$ cat config.mk
export PLATFORM = ihp-sg13g2
export DESIGN_NAME = btb_update_ctrl
export DESIGN_NICKNAME = d
export VERILOG_FILES = /design/src/rtl/btb_update_ctrl.sv
export SDC_FILE = /design/constraint.sdc
export NUM_CORES = 1
export LEC_CHECK = 0
export BUFFER_PORTS_ARGS = -buffer_cell sg13g2_buf_2
export CAP_MARGIN = 20
export CORE_MARGIN = 20
export CORE_UTILIZATION = 57
export DETAILED_ROUTE_END_ITERATION = 12
export GPL_TIMING_DRIVEN = 0
export PLACE_DENSITY = 0.81
export SYNTH_ARGS = -nofsm -noshare
export SYNTH_HDL_FRONTEND = slang
export SYNTH_SLANG_ARGS = --single-unit
$ cat constraint.sdc
create_clock -name clk -period 1.9 [get_ports clk]
set_input_delay 0.285 -clock clk [delete_from_list [all_inputs] [get_ports clk]]
set_output_delay 0.285 -clock clk [all_outputs]
set_load 0.03 [all_outputs]
$ cat src/rtl/btb_update_ctrl.sv
// btb_update_ctrl: queues EX-stage branch-resolution updates and feeds them,
// one per cycle, into the BTB's single write port. An update whose set index
// matches the current fetch index is held back, but never for more than
// MAX_HOLD cycles. A flush request discards queued updates and sweeps a clear
// strobe across every BTB set.
module btb_update_ctrl #(
  parameter int DEPTH    = 4,
  parameter int NUM_SETS = 8,
  parameter int INDEX_W  = 3,
  parameter int MAX_HOLD = 3
) (
  input  logic                       clk,
  input  logic                       rst,
  input  logic                       req_valid,
  output logic                       req_ready,
  input  logic [31:0]                req_pc,
  input  logic [31:0]                req_target,
  input  logic                       req_mispredicted,
  input  logic [31:0]                fetch_pc,
  input  logic                       flush_req,
  output logic                       flush_busy,
  output logic                       btb_update,
  output logic [31:0]                btb_update_pc,
  output logic [31:0]                btb_update_target,
  output logic                       btb_mispredicted,
  output logic                       btb_clear,
  output logic [INDEX_W-1:0]         btb_clear_index,
  output logic [$clog2(DEPTH):0]     count
);

  localparam int PTR_W  = $clog2(DEPTH);
  localparam int CNT_W  = PTR_W + 1;
  localparam int HOLD_W = (MAX_HOLD < 1) ? 1 : $clog2(MAX_HOLD + 1);

  typedef enum logic {
    RUN   = 1'b0,
    FLUSH = 1'b1
  } state_e;

  state_e               state_q, state_d;
  logic [INDEX_W-1:0]   sweep_q, sweep_d;
  logic [HOLD_W-1:0]    hold_q, hold_d;
  logic [PTR_W-1:0]     wr_ptr_q, wr_ptr_d;
  logic [PTR_W-1:0]     rd_ptr_q, rd_ptr_d;
  logic [CNT_W-1:0]     count_q, count_d;

  // Payload storage carries no reset; every read of it is gated by occupancy.
  logic [31:0]          pc_mem_q  [DEPTH];
  logic [31:0]          tgt_mem_q [DEPTH];
  logic                 mis_mem_q [DEPTH];

  logic                 empty;
  logic                 full;
  logic                 conflict;
  logic                 push;
  logic                 pop;
  logic [31:0]          head_pc;

  // Only the set-index bits of the fetch PC take part in the conflict check.
  logic                 fetch_pc_unused;
  assign fetch_pc_unused = ^{fetch_pc[31:INDEX_W+2], fetch_pc[1:0]};

  assign empty    = (count_q == '0);
  assign full     = (count_q == CNT_W'(DEPTH));
  assign head_pc  = pc_mem_q[rd_ptr_q];
  assign conflict = !empty && (head_pc[INDEX_W+1:2] == fetch_pc[INDEX_W+1:2]);
  assign count    = count_q;

  // Control state: FSM, sweep index, starvation counter and FIFO pointers.
  always_ff @(posedge clk or posedge rst) begin
    if (rst) begin
      state_q  <= RUN;
      sweep_q  <= '0;
      hold_q   <= '0;
      wr_ptr_q <= '0;
      rd_ptr_q <= '0;
      count_q  <= '0;
    end else begin
      state_q  <= state_d;
      sweep_q  <= sweep_d;
      hold_q   <= hold_d;
      wr_ptr_q <= wr_ptr_d;
      rd_ptr_q <= rd_ptr_d;
      count_q  <= count_d;
    end
  end

  // Capture an accepted request into the tail slot of the FIFO.
  always_ff @(posedge clk) begin
    if (push) begin
      pc_mem_q[wr_ptr_q]  <= req_pc;
      tgt_mem_q[wr_ptr_q] <= req_target;
      mis_mem_q[wr_ptr_q] <= req_mispredicted;
    end
  end

  // Next-state and outputs: issue/deferral in RUN, clear sweep in FLUSH.
  always_comb begin
    state_d           = state_q;
    sweep_d           = sweep_q;
    hold_d            = hold_q;
    wr_ptr_d          = wr_ptr_q;
    rd_ptr_d          = rd_ptr_q;
    count_d           = count_q;
    req_ready         = 1'b0;
    btb_update        = 1'b0;
    btb_update_pc     = '0;
    btb_update_target = '0;
    btb_mispredicted  = 1'b0;
    btb_clear         = 1'b0;
    btb_clear_index   = '0;
    flush_busy        = 1'b0;
    push              = 1'b0;
    pop               = 1'b0;

    case (state_q)
      RUN: begin
        req_ready  = !full && !flush_req;
        // A conflicting head waits unless it has already waited MAX_HOLD cycles.
        btb_update = !empty && !flush_req &&
                     (!conflict || (hold_q == HOLD_W'(MAX_HOLD)));
        if (!empty) begin
          btb_update_pc     = head_pc;
          btb_update_target = tgt_mem_q[rd_ptr_q];
          btb_mispredicted  = mis_mem_q[rd_ptr_q];
        end
        push = req_valid && req_ready;
        pop  = btb_update;

        if (flush_req) begin
          state_d  = FLUSH;
          sweep_d  = '0;
          hold_d   = '0;
          wr_ptr_d = '0;
          rd_ptr_d = '0;
          count_d  = '0;
        end else begin
          if (push) wr_ptr_d = wr_ptr_q + PTR_W'(1);
          if (pop)  rd_ptr_d = rd_ptr_q + PTR_W'(1);
          count_d = count_q + CNT_W'(push) - CNT_W'(pop);
          if (pop) begin
            hold_d = '0;
          end else if (conflict && (hold_q != HOLD_W'(MAX_HOLD))) begin
            hold_d = hold_q + HOLD_W'(1);
          end
        end
      end

      FLUSH: begin
        btb_clear       = 1'b1;
        btb_clear_index = sweep_q;
        flush_busy      = 1'b1;
        // Further flush requests are ignored; the sweep always ends after the last set.
        if (sweep_q == INDEX_W'(NUM_SETS - 1)) begin
          state_d = RUN;
          sweep_d = '0;
        end else begin
          sweep_d = sweep_q + INDEX_W'(1);
        end
      end

      default: begin
        state_d = RUN;
      end
    endcase
  end

endmodule

==> results of run 1 <==
-- cells in the mapped netlist (all sizes together), types with 2 or more instances --
cell / n
a21o: 3
mux4: 65
nand3: 5
nand4: 2
nor4: 2
buf: 61
o21ai: 13
nand2: 8
xnor2: 6
and2: 75
a21oi: 7
inv: 6
nor3: 3
mux2: 264
nor2: 7
dfrbpq: 273
-- metal layers --
metal,routed length [um],global-route usage
Metal5,0,0
Metal4,526,0
Metal3,17100,0.140
Metal2,23500,0.245
-- cell type report --
cell class                 count  area (um2)
sequential                   273       13400
fill                        1528       10300
multi-input combinational    466        8610
timing repair buffer         225        2190
clock buffer                  50        2070
tie                          260        1890
buffer                        59         916
inverter                       6        32.7
clock inverter                 1        5.44
-- flip-flops by register name, summed over array words and instances, names as in the netlist --
register and cells:
count 3, hold_q 2, mis_mem_q 4, pc_mem_q 128
rd_ptr_q 2, state_q 1, sweep_q 3, tgt_mem_q 128
wr_ptr_q 2
-- report_power, final --
| group | internal [W] | switching (W) |
|---|---|---|
| registers | 0.0105 | 0.000695 |
| logic | 0.00305 | 0.00187 |
| clock network | 0.00347 | 0.00171 |
| total | 0.0170 | 0.00427 |
-- cell families after synthesis --
kind of cell              after synthesis
AOI/OAI and AO/OA                      23
xor gates and xnor gates                7
buffers and inverters                  67
DFF                                   273
muxes                                 329
other                                   1
and+or+nand+nor                       107
-- per-stage QoR --
step	cells	util
final	1340	0.739
after global routing	1340	0.739
after CTS	1334	0.735
after detailed placement	1265	0.674
after global placement	1210	0.664
after floorplan	1066	-
-- critical path, cell delays in order, from the launching register on --
cell      delay, ns
dfrbpq_1       0.19
buf_8          0.09
mux4_1         0.24
xnor2_1        0.11
nand4_1        0.16
buf_2          0.11
buf_2          0.07
buf_1          0.06
buf_1          0.07
buf_1          0.06
buf_1          0.06
buf_1          0.06
buf_1          0.07
mux2_1         0.15
mux2_1         0.17
a21o_1         0.10
-- what timing repair did --
action                                  in CTS  in global routing
setup buffers                               20                 12
endpoints found under the setup margin     187                168
hold endpoints to repair                     0                  0
pin swaps                                    1                  2
resized for setup                           51                 29
-- worst max path at each step --
stage,start,depth (start not counted),to
2_1_floorplan,rd_ptr_q[0]$_DFFE_PP0P_,5,btb_update_pc[24]
3_3_place_gp,rd_ptr_q[0]$_DFFE_PP0P_,6,btb_update_pc[29]
6_report,rd_ptr_q[0]$_DFFE_PP0P_,15,count[1]$_DFFE_PP0N_
3_5_place_dp,flush_req,12,tgt_mem_q[1][0]$_DFFE_PP_
4_1_cts,rd_ptr_q[1]$_DFFE_PP0P_,18,count[1]$_DFFE_PP0N_
5_1_grt,rd_ptr_q[0]$_DFFE_PP0P_,15,count[1]$_DFFE_PP0N_
==> impl_results.md, run 1 <==
- Status: finished clean
- Worst Max-Slew Pin Slew: 0.320 ns
- Min-Delay Path Class: in2reg
- Worst EP arrival: 2.08 ns
- Yosys cell types: 29
- Critical Path End Type: flip-flop
- Worst Reg2Reg Path Length in Cells: 15
- Die X: between 200 and 250 um
- Top post-synthesis cells by area: dfrbpq_1 (58%), mux2_1 (21%), mux4_1 (11%)
- N_diodes: 0
- Post-Route WL: slightly above 40000 um
- Post-synth top flop: dfrbpq_1
- Layout area overhead: 26.8%
- Post-synthesis simple-gate area fraction: 0.0440
- Routed Antenna Nets: 0
- Global-route wire length before repair: ~62000 um
- Final instance area: between 20000 and 30000 um2
- Max clock buf depth: 3
- Sequential share of the synthesized area: 0.583
- Most frequent cells in the layout: dfrbpq_1 (272), mux2_1 (264), tiehi (260)
- Period Utilization, post-route: 0.998
- Share of cells above drive strength 1: 0.218
- Hold path depth: 2
- DP Wirelength: 30700 um
- Post-synthesis xor/xnor area fraction: 0.00443
- Area post-placement: between 20000 and 30000 um2
- GR Overflow Total: 0
- Vias in the first global route: between 8000 and 9000
- Setup ws final: 0.00464 ns
- Post-Place Setup Slack: -0.459 ns
- Power per cell area: 733 nW/um2
- Initial antenna violation count: 0
- R2r endpoint: count[1]$_DFFE_PP0N_
- Multiplexer area fraction after synthesis: 0.317
- Yosys top cell area share: 0.583
- I/O Pins: 176
- Vias: approximately 7600
- Largest family of logic cells by synthesized area: multiplexers
- Worst-Skew Late Latency: a little over 0.3 ns
- Total track usage: 0.0933
- Max-slew violations: 0
- Vias per cell: 5.64
- Rows: 52
- Post-layout minimum cycle time: 1.90 ns
- Final Power: 0.0213 W
- Worst Hold Endpoint: hold_q[1]$_DFFE_PP0P_
- Largest net degree at the start of global routing: 9
- Placer Congestion: between 0.5 and 0.6
- Fin Setup TNS: 0 ns
- H-tree depth: 3
- R2R setup slack: approximately 0.0046 ns
- Max-fanout violation count: 0
- CP required: approximately 2.1 ns
- Final Hold Fails: 0
- Post-Synthesis Cell Area: approximately 23000 um2
- Worst VDD drop: approximately 10000 uV
- Reg clk slew, reported paths: about 0.03 ns
- Avg Cell Area, Syn: roughly 28 um2
- Clock Skew: between 0.004 and 0.005 ns
- Drt first pass iters: 4
- Core area: around 39000 um2
- Commonest non-fill, non-tap cell in the layout: dfrbpq_1
- Tap cells: 0
- Wire per inst: 30.7 um
- Ys Warns: 1
- I/O Buffers: ~140
- Slew margin rel.: 0.872
- Compound-Gate Fraction of Synth Area: 0.00957
- Worst hold slack: 0.156 ns
- Setup-failing EPs final: 0
- DR iter-0 viols: 391
- DRC Markers: 0
- Starting Density: 0.583
- HP Start: flush_req
- Number of max-cap violations: 0
- Unrepaired setup endpoints after global routing: yes
- Clock root buffer master: buf_8
- Final #Nets: roughly 1400
- Worst setup SP type: flip-flop
- Yosys top cell by area: dfrbpq_1
- Die Area: roughly 58000 um2
- Max frequency: ~0.53 GHz
- Hold buffers post-CTS: 0
- FF+latch count, synth: around 270
- Worst Path Max Fanout: 5
- Die height: roughly 240 um
- Inserted Clock Buffers: 44
- CP Class: reg2reg
- Leakage: roughly 900 nW
- CTS sink count: about 270
- CTS tree: done
- RR Startpoint: rd_ptr_q[0]$_DFFE_PP0P_
- Mapped Cells: between 800 and 900
Note: power is estimated with default switching activity, not from simulation.
==> inputs of run 2 (changes only) <==
--- a/config.mk
+++ b/config.mk
@@ -8,10 +8,10 @@
 export BUFFER_PORTS_ARGS = -buffer_cell sg13g2_buf_2
 export CAP_MARGIN = 20
 export CORE_MARGIN = 20
-export CORE_UTILIZATION = 57
+export CORE_UTILIZATION = 60
 export DETAILED_ROUTE_END_ITERATION = 12
 export GPL_TIMING_DRIVEN = 0
-export PLACE_DENSITY = 0.81
+export PLACE_DENSITY = 0.85
 export SYNTH_ARGS = -nofsm -noshare
 export SYNTH_HDL_FRONTEND = slang
 export SYNTH_SLANG_ARGS = --single-unit
==> constraint.sdc (replaced) <==
create_clock -name clk -period 2.2 [get_ports clk]
set_input_delay 0.33 -clock clk [delete_from_list [all_inputs] [get_ports clk]]
set_output_delay 0.33 -clock clk [all_outputs]
set_load 0.03 [all_outputs]
==> run 2 against run 1 <==
Total power decreased by 15%. Register-to-register slack improved by 0.18 ns. Sequential share of layout area increased by 0.66 points. Flip-flop and latch count unchanged. Via count decreased by 0.90%. Die area decreased by 4.2%. Cell count decreased by 1.6%. Non-clock buffer count decreased by 21. Worst setup slack improved by 0.13 ns. Utilization increased by 2.4 points. Critical endpoint is now btb_update_target[13]. Largest power group unchanged.
==> impl_results.md, run 2 (synthesized netlist as in run 1, its figures left out) <==
- Worst hold slack: ~0.20 ns
- Worst setup SP type: flip-flop
- CTS tree: done
- Inserted Clock Buffers: 44
- Die Area: around 55000 um2
- Post-layout minimum cycle time: 2.06 ns
- Clock Skew: approximately 0.0072 ns
- Critical Path End Type: output port
- Vias in the first global route: between 8000 and 9000
- Slowest cell on crit path: buf_1
- DP Wirelength: between 30000 and 40000 um
- Initial antenna violation count: 0
- Die height: between 200 and 250 um
- Fin cells: 1319
- Final Hold Fails: 0
- Worst EP arrival: between 1.5 and 2 ns
- Status: finished clean
- Total track usage: 0.0967
- Worst Hold Endpoint: hold_q[1]$_DFFE_PP0P_
- Clock root buffer master: buf_8
- Leakage: between 700 and 800 nW
- Setup-failing EPs final: 0
- Largest net degree at the start of global routing: 9
- RR Startpoint: count[1]$_DFFE_PP0N_
- Period Utilization, post-route: 0.939
- R2r endpoint: pc_mem_q[3][17]$_DFFE_PP_
- Most frequent cells in the layout: dfrbpq_1 (273), mux2_1 (264), tiehi (260)
- GR Overflow Total: 0
- Final Power: ~0.018 W
- Fill cells: around 1400
- Drt first pass iters: 4
- Worst Max-Slew Pin Slew: around 0.44 ns
- Worst VDD drop: between 6000 and 7000 uV
- Max clock buf depth: 3
- R2R setup slack: about 0.18 ns
- DRC Markers: 0
- Vias: approximately 7500
- CP max stage delay: 0.37 ns
- Max-fanout violation count: 0
- CP required: approximately 1.9 ns
- Max frequency: 0.484 GHz
- Worst Path Max Fanout: 8
- Worst Reg2Reg Path Length in Cells: 12
- Global-route wire length before repair: 61600 um
- Commonest non-fill, non-tap cell in the layout: dfrbpq_1
- Footprint of the multi-input gates: around 8600 um2
- Worst path cell trace: buf_8, buf_2, buf_2, buf_1, mux4_1, and2_1, buf_2
- Placed cell count: between 1000 and 1500
- Placer Congestion: between 0.5 and 0.6
- Fin Setup TNS: 0 ns
- Starting Density: 0.610
- DR iter-0 viols: 350
- I/O Pins: 176
- Wire per inst: 30.8 um
- I/O Buffers: between 100 and 150
- CTS sink count: approximately 270
- CP most frequent cell: buf_2
- Min-Delay Path Class: in2reg
- Layout area overhead: 25.0%
- H-tree depth: 3
- HP Start: flush_req
- Number of max-cap violations: 0
- Rows: between 50 and 60
- Final instance area: about 29000 um2
- Final #Nets: approximately 1400
- Vias per cell: ~5.7
- N_diodes: 0
- Share of cells above drive strength 1: 0.195
- Hold path depth: 2
- Tap cells: 0
- Routed Antenna Nets: 0
- Die X: 235 um
- Slew margin rel.: 0.823
- Area post-placement: 26500 um2
- Reg clk slew, reported paths: about 0.03 ns
- Register area: about 13000 um2
- Core area: between 30000 and 40000 um2
- Post-Route WL: slightly above 40000 um
- Max-slew violations: 0
- Worst-Skew Late Latency: 0.31 ns
- CP Class: reg2out
- Power per cell area: roughly 630 nW/um2
- Largest registers: pc_mem_q (128), tgt_mem_q (128), mis_mem_q (4)
## run 2: how the worst max path moves through the flow
stage                       startpoint                         to  slack [ns]  cells past startpoint
3_3_place_gp   rd_ptr_q[0]$_DFFE_PP0P_          btb_update_pc[29]        0.38                      6
2_1_floorplan  rd_ptr_q[0]$_DFFE_PP0P_          btb_update_pc[24]        0.70                      5
3_5_place_dp                 flush_req  pc_mem_q[1][18]$_DFFE_PP_       -0.24                     12
6_report       rd_ptr_q[0]$_DFFE_PP0P_      btb_update_target[13]        0.14                      7
5_1_grt        rd_ptr_q[1]$_DFFE_PP0P_                 btb_update     -0.0009                     11
4_1_cts        rd_ptr_q[0]$_DFFE_PP0P_          btb_update_pc[10]        0.02                      8
## run 2: power breakdown
group	internal (W)	total (W)	switching (W)
sequential	0.00908	0.00967	0.000584
clock	0.00300	0.00447	0.00147
combinational	0.00246	0.00402	0.00156
total	0.0145	0.0182	0.00362
## run 2: layer usage
layer   share of wire  vias to the layer above  routed length, um  global-route usage
Metal1              -                     3997                  -                   -
Metal3           0.43                       80              17600               0.149
Metal4          0.018                        0                722            0.000317
Metal5              0                        -                  0                   0
Metal2           0.55                     3416              22200               0.248
## run 2: critical path: cells and delay by family (launching register included)
family | cells | cell delay (ns)
and+or+nand+nor | 1 | 0.10
buffers and inverters | 5 | 0.80
muxes | 1 | 0.34
DFF | 1 | 0.19
## run 2: timing repair
action	in CTS	in global routing
endpoints found under the setup margin	29	69
setup buffers	1	2
cloned	0	0
gates resized for setup	7	10
hold buffers	0	0
pin swaps	0	0
## run 2: layout make-up
type / count / share of cell area
sequential: 273 / 0.467
multi-input combinational: 466 / 0.300
clock buffer: 50 / 0.0723
tie: 260 / 0.0658
timing repair buffer: 202 / 0.0620
buffer: 61 / 0.0321
inverter: 6 / 0.00114
clock inverter: 1 / 0.000190
## run 2: stage by stage
| stage | utilization | setup WS (ns) |
|---|---|---|
| after floorplan | - | 0.699 |
| after global routing | 0.763 | -0.000875 |
| after detailed placement | 0.706 | -0.242 |
| final | 0.763 | 0.135 |
| after CTS | 0.762 | 0.0235 |
| after global placement | 0.695 | 0.375 |
==> inputs of run 3 (changes only) <==
--- a/config.mk
+++ b/config.mk
@@ -5,6 +5,7 @@
 export SDC_FILE = /design/constraint.sdc
 export NUM_CORES = 1
 export LEC_CHECK = 0
+export ABC_AREA = 1
 export BUFFER_PORTS_ARGS = -buffer_cell sg13g2_buf_2
 export CAP_MARGIN = 20
 export CORE_MARGIN = 20
==> run 3 against run 2 <==
Count of clock-buffer cells in the layout is the same. Critical endpoint is now btb_update_target[9]. Highest routed layer is now Metal5. Cell count grew 59%. Die area grew 3.3%. Routed wire length increased by 37%. Synthesized cell count is 90% higher. Largest cell class unchanged.
==> impl_results.md, run 3 <==
- Initial antenna violation count: 0
- Total track usage: 0.125
- Die Area: 57300 um2
- Max frequency: between 0.4 and 0.5 GHz
- Worst Path Max Fanout: 8
- Global-route wire length before repair: around 84000 um
- Worst Reg2Reg Path Length in Cells: 11
- Final Hold Fails: 0
- Wire per inst: between 20 and 30 um
- Number of max-cap violations: 0
- Share of cells above drive strength 1: 0.142
- Worst setup path endpoint: btb_update_target[9]
- Power per cell area: roughly 700 nW/um2
- Vias: between 10000 and 15000
- Worst-Skew Late Latency: around 0.31 ns
- Sequential share of the synthesized area: 0.561
- Inserted Clock Buffers: 44
- Slew margin rel.: 0.863
- CTS tree: done
- R2r endpoint: pc_mem_q[3][0]$_DFFE_PP_
- Post-synth top flop: dfrbpq_1
- I/O Pins: 176
- Avg Cell Area, Syn: 15.6 um2
- Leakage: roughly 780 nW
- Clock Skew: 0.00517 ns
- Die height: around 240 um
- Tap cells: 0
- DR iter-0 viols: 772
- Worst VDD drop: roughly 20000 uV
- Largest net degree at the start of global routing: 9
- Yosys top cell area share: 0.561
- Period Utilization, post-route: 0.950
- Max clock buf depth: 3
- Post-Place Setup Slack: -0.0424 ns
- Leading cell types by count after synthesis: dfrbpq_1 (273), o21ai_1 (260), nand2_1 (227), a21oi_1 (200), inv_1 (146)
- Setup ws final: ~0.11 ns
- RR Startpoint: state_q$_DFF_PP0_
- Top post-synthesis cells by area: dfrbpq_1 (56%), o21ai_1 (9.9%), a21oi_1 (7.6%)
- Worst Max-Slew Pin Slew: 0.343 ns
- Drt first pass iters: 5
- Critical Path End Type: output port
- Core area: 39200 um2
- Worst setup SP type: flip-flop
- Status: finished clean
- Setup-failing EPs final: 0
- Die X: 239 um
- HP Start: req_target[17]
- DP Wirelength: 42200 um
- CP required: 1.87 ns
- CTS sink count: between 200 and 300
- Final Power: 0.0210 W
- Clock root buffer master: buf_8
- Final #Nets: roughly 2200
- Vias in the first global route: approximately 12000
- Worst hold slack: ~0.25 ns
- DRC Markers: 0
- Commonest non-fill, non-tap cell in the layout: dfrbpq_1
- Post-Route WL: roughly 56000 um
- Placer Congestion: between 0.5 and 0.6
- GR Overflow Total: 0
- Starting Density: 0.609
- N_diodes: 0
- Post-layout minimum cycle time: ~2.1 ns
- H-tree depth: 3
- Routed Antenna Nets: 0
- Min-Delay Path Class: in2reg
- R2R setup slack: 0.14 ns
- Yosys top cell by area: dfrbpq_1
- Ys Warns: 1
- Crit path launch: rd_ptr_q[0]$_DFFE_PP0P_
- Layout area overhead: 26.2%
- Vias per cell: around 5.8
- Fin Setup TNS: 0 ns
- Hold buffers post-CTS: 0
- Worst EP arrival: between 1.5 and 2 ns
- Largest registers: pc_mem_q (128), tgt_mem_q (128), mis_mem_q (4)
- Max-fanout violation count: 0
- Reg clk slew, reported paths: approximately 0.030 ns
- Mapped Cells: 1532
- Max-slew violations: 0
- Most common cell in the netlist: dfrbpq_1
- Yosys cell types: 26
- I/O Buffers: 146
- Rows: 52
- FF+latch count, synth: 273
- Most frequent cells in the layout: dfrbpq_1 (273), o21ai_1 (260), tiehi (260)
- CP Class: reg2out
- Post-Synthesis Cell Area: 23900 um2
==> run 3: worst min path at each step <==
| stage | end | slack, ns | cells after the start |
|---|---|---|---|
| after CTS | tgt_mem_q[3][16]$_DFFE_PP_ | 0.23 | 3 |
| after global routing | tgt_mem_q[2][8]$_DFFE_PP_ | 0.23 | 3 |
| after global placement | tgt_mem_q[0][20]$_DFFE_PP_ | 0.28 | 2 |
| after floorplan | mis_mem_q[0]$_DFFE_PP_ | 0.27 | 2 |
| final | tgt_mem_q[3][17]$_DFFE_PP_ | 0.25 | 3 |
| after detailed placement | tgt_mem_q[0][20]$_DFFE_PP_ | 0.28 | 2 |
==> run 3: timing repair <==
| action | in CTS | in global routing |
|---|---|---|
| setup buffers | 0 | 0 |
| cloned | 0 | 0 |
| gates resized for setup | 24 | 29 |
| endpoints found under the setup margin | 61 | 60 |
==> run 3: routing by layer <==
| layer | track usage | wire length (um) |
|---|---|---|
| Metal2 | 0.324 | 28600 |
| Metal5 | 0 | 7 |
| Metal3 | 0.184 | 23000 |
| Metal4 | 0.00846 | 4070 |
==> run 3: critical path: stages, from the launching register on <==
cell,delay [ns]
dfrbpq_1,0.20
buf_16,0.09
inv_8,0.03
buf_16,0.07
buf_2,0.13
buf_2,0.14
buf_4,0.15
buf_1,0.15
buf_4,0.16
nand2b_1,0.07
nand3_1,0.04
a21oi_1,0.10
buf_2,0.14
==> run 3: per-stage QoR <==
step	utilization	instances	cell area [um2]
floorplan	-	1791	25700
global placement	0.691	1937	27100
detailed placement	0.711	2045	27800
CTS	0.766	2096	30000
global route	0.769	2096	30100
finish	0.769	2096	30100
==> run 3: cells by family after synthesis <==
| family | after synthesis | share of synthesized area |
|---|---|---|
| compound gates | 461 | 0.175 |
| xor+xnor | 6 | 0.00365 |
| buf+inv | 261 | 0.0805 |
| simple gates | 530 | 0.180 |
| other cells | 1 | 0.000304 |
| flops | 273 | 0.561 |
==> run 3: power breakdown <==
group / internal [W] / switching, W
clock network: 0.00300 / 0.00151
registers: 0.00996 / 0.000781
logic: 0.00228 / 0.00352
total: 0.0152 / 0.00580
==> run 3: layout make-up <==
class	count	area [um2]
buffer	113	1110
clock buffer	50	2070
clock inverter	1	5.44
fill	1629	9060
inverter	148	820
multi-input combinational	997	8570
sequential	273	13400
tie	260	1890
timing repair buffer	254	2260
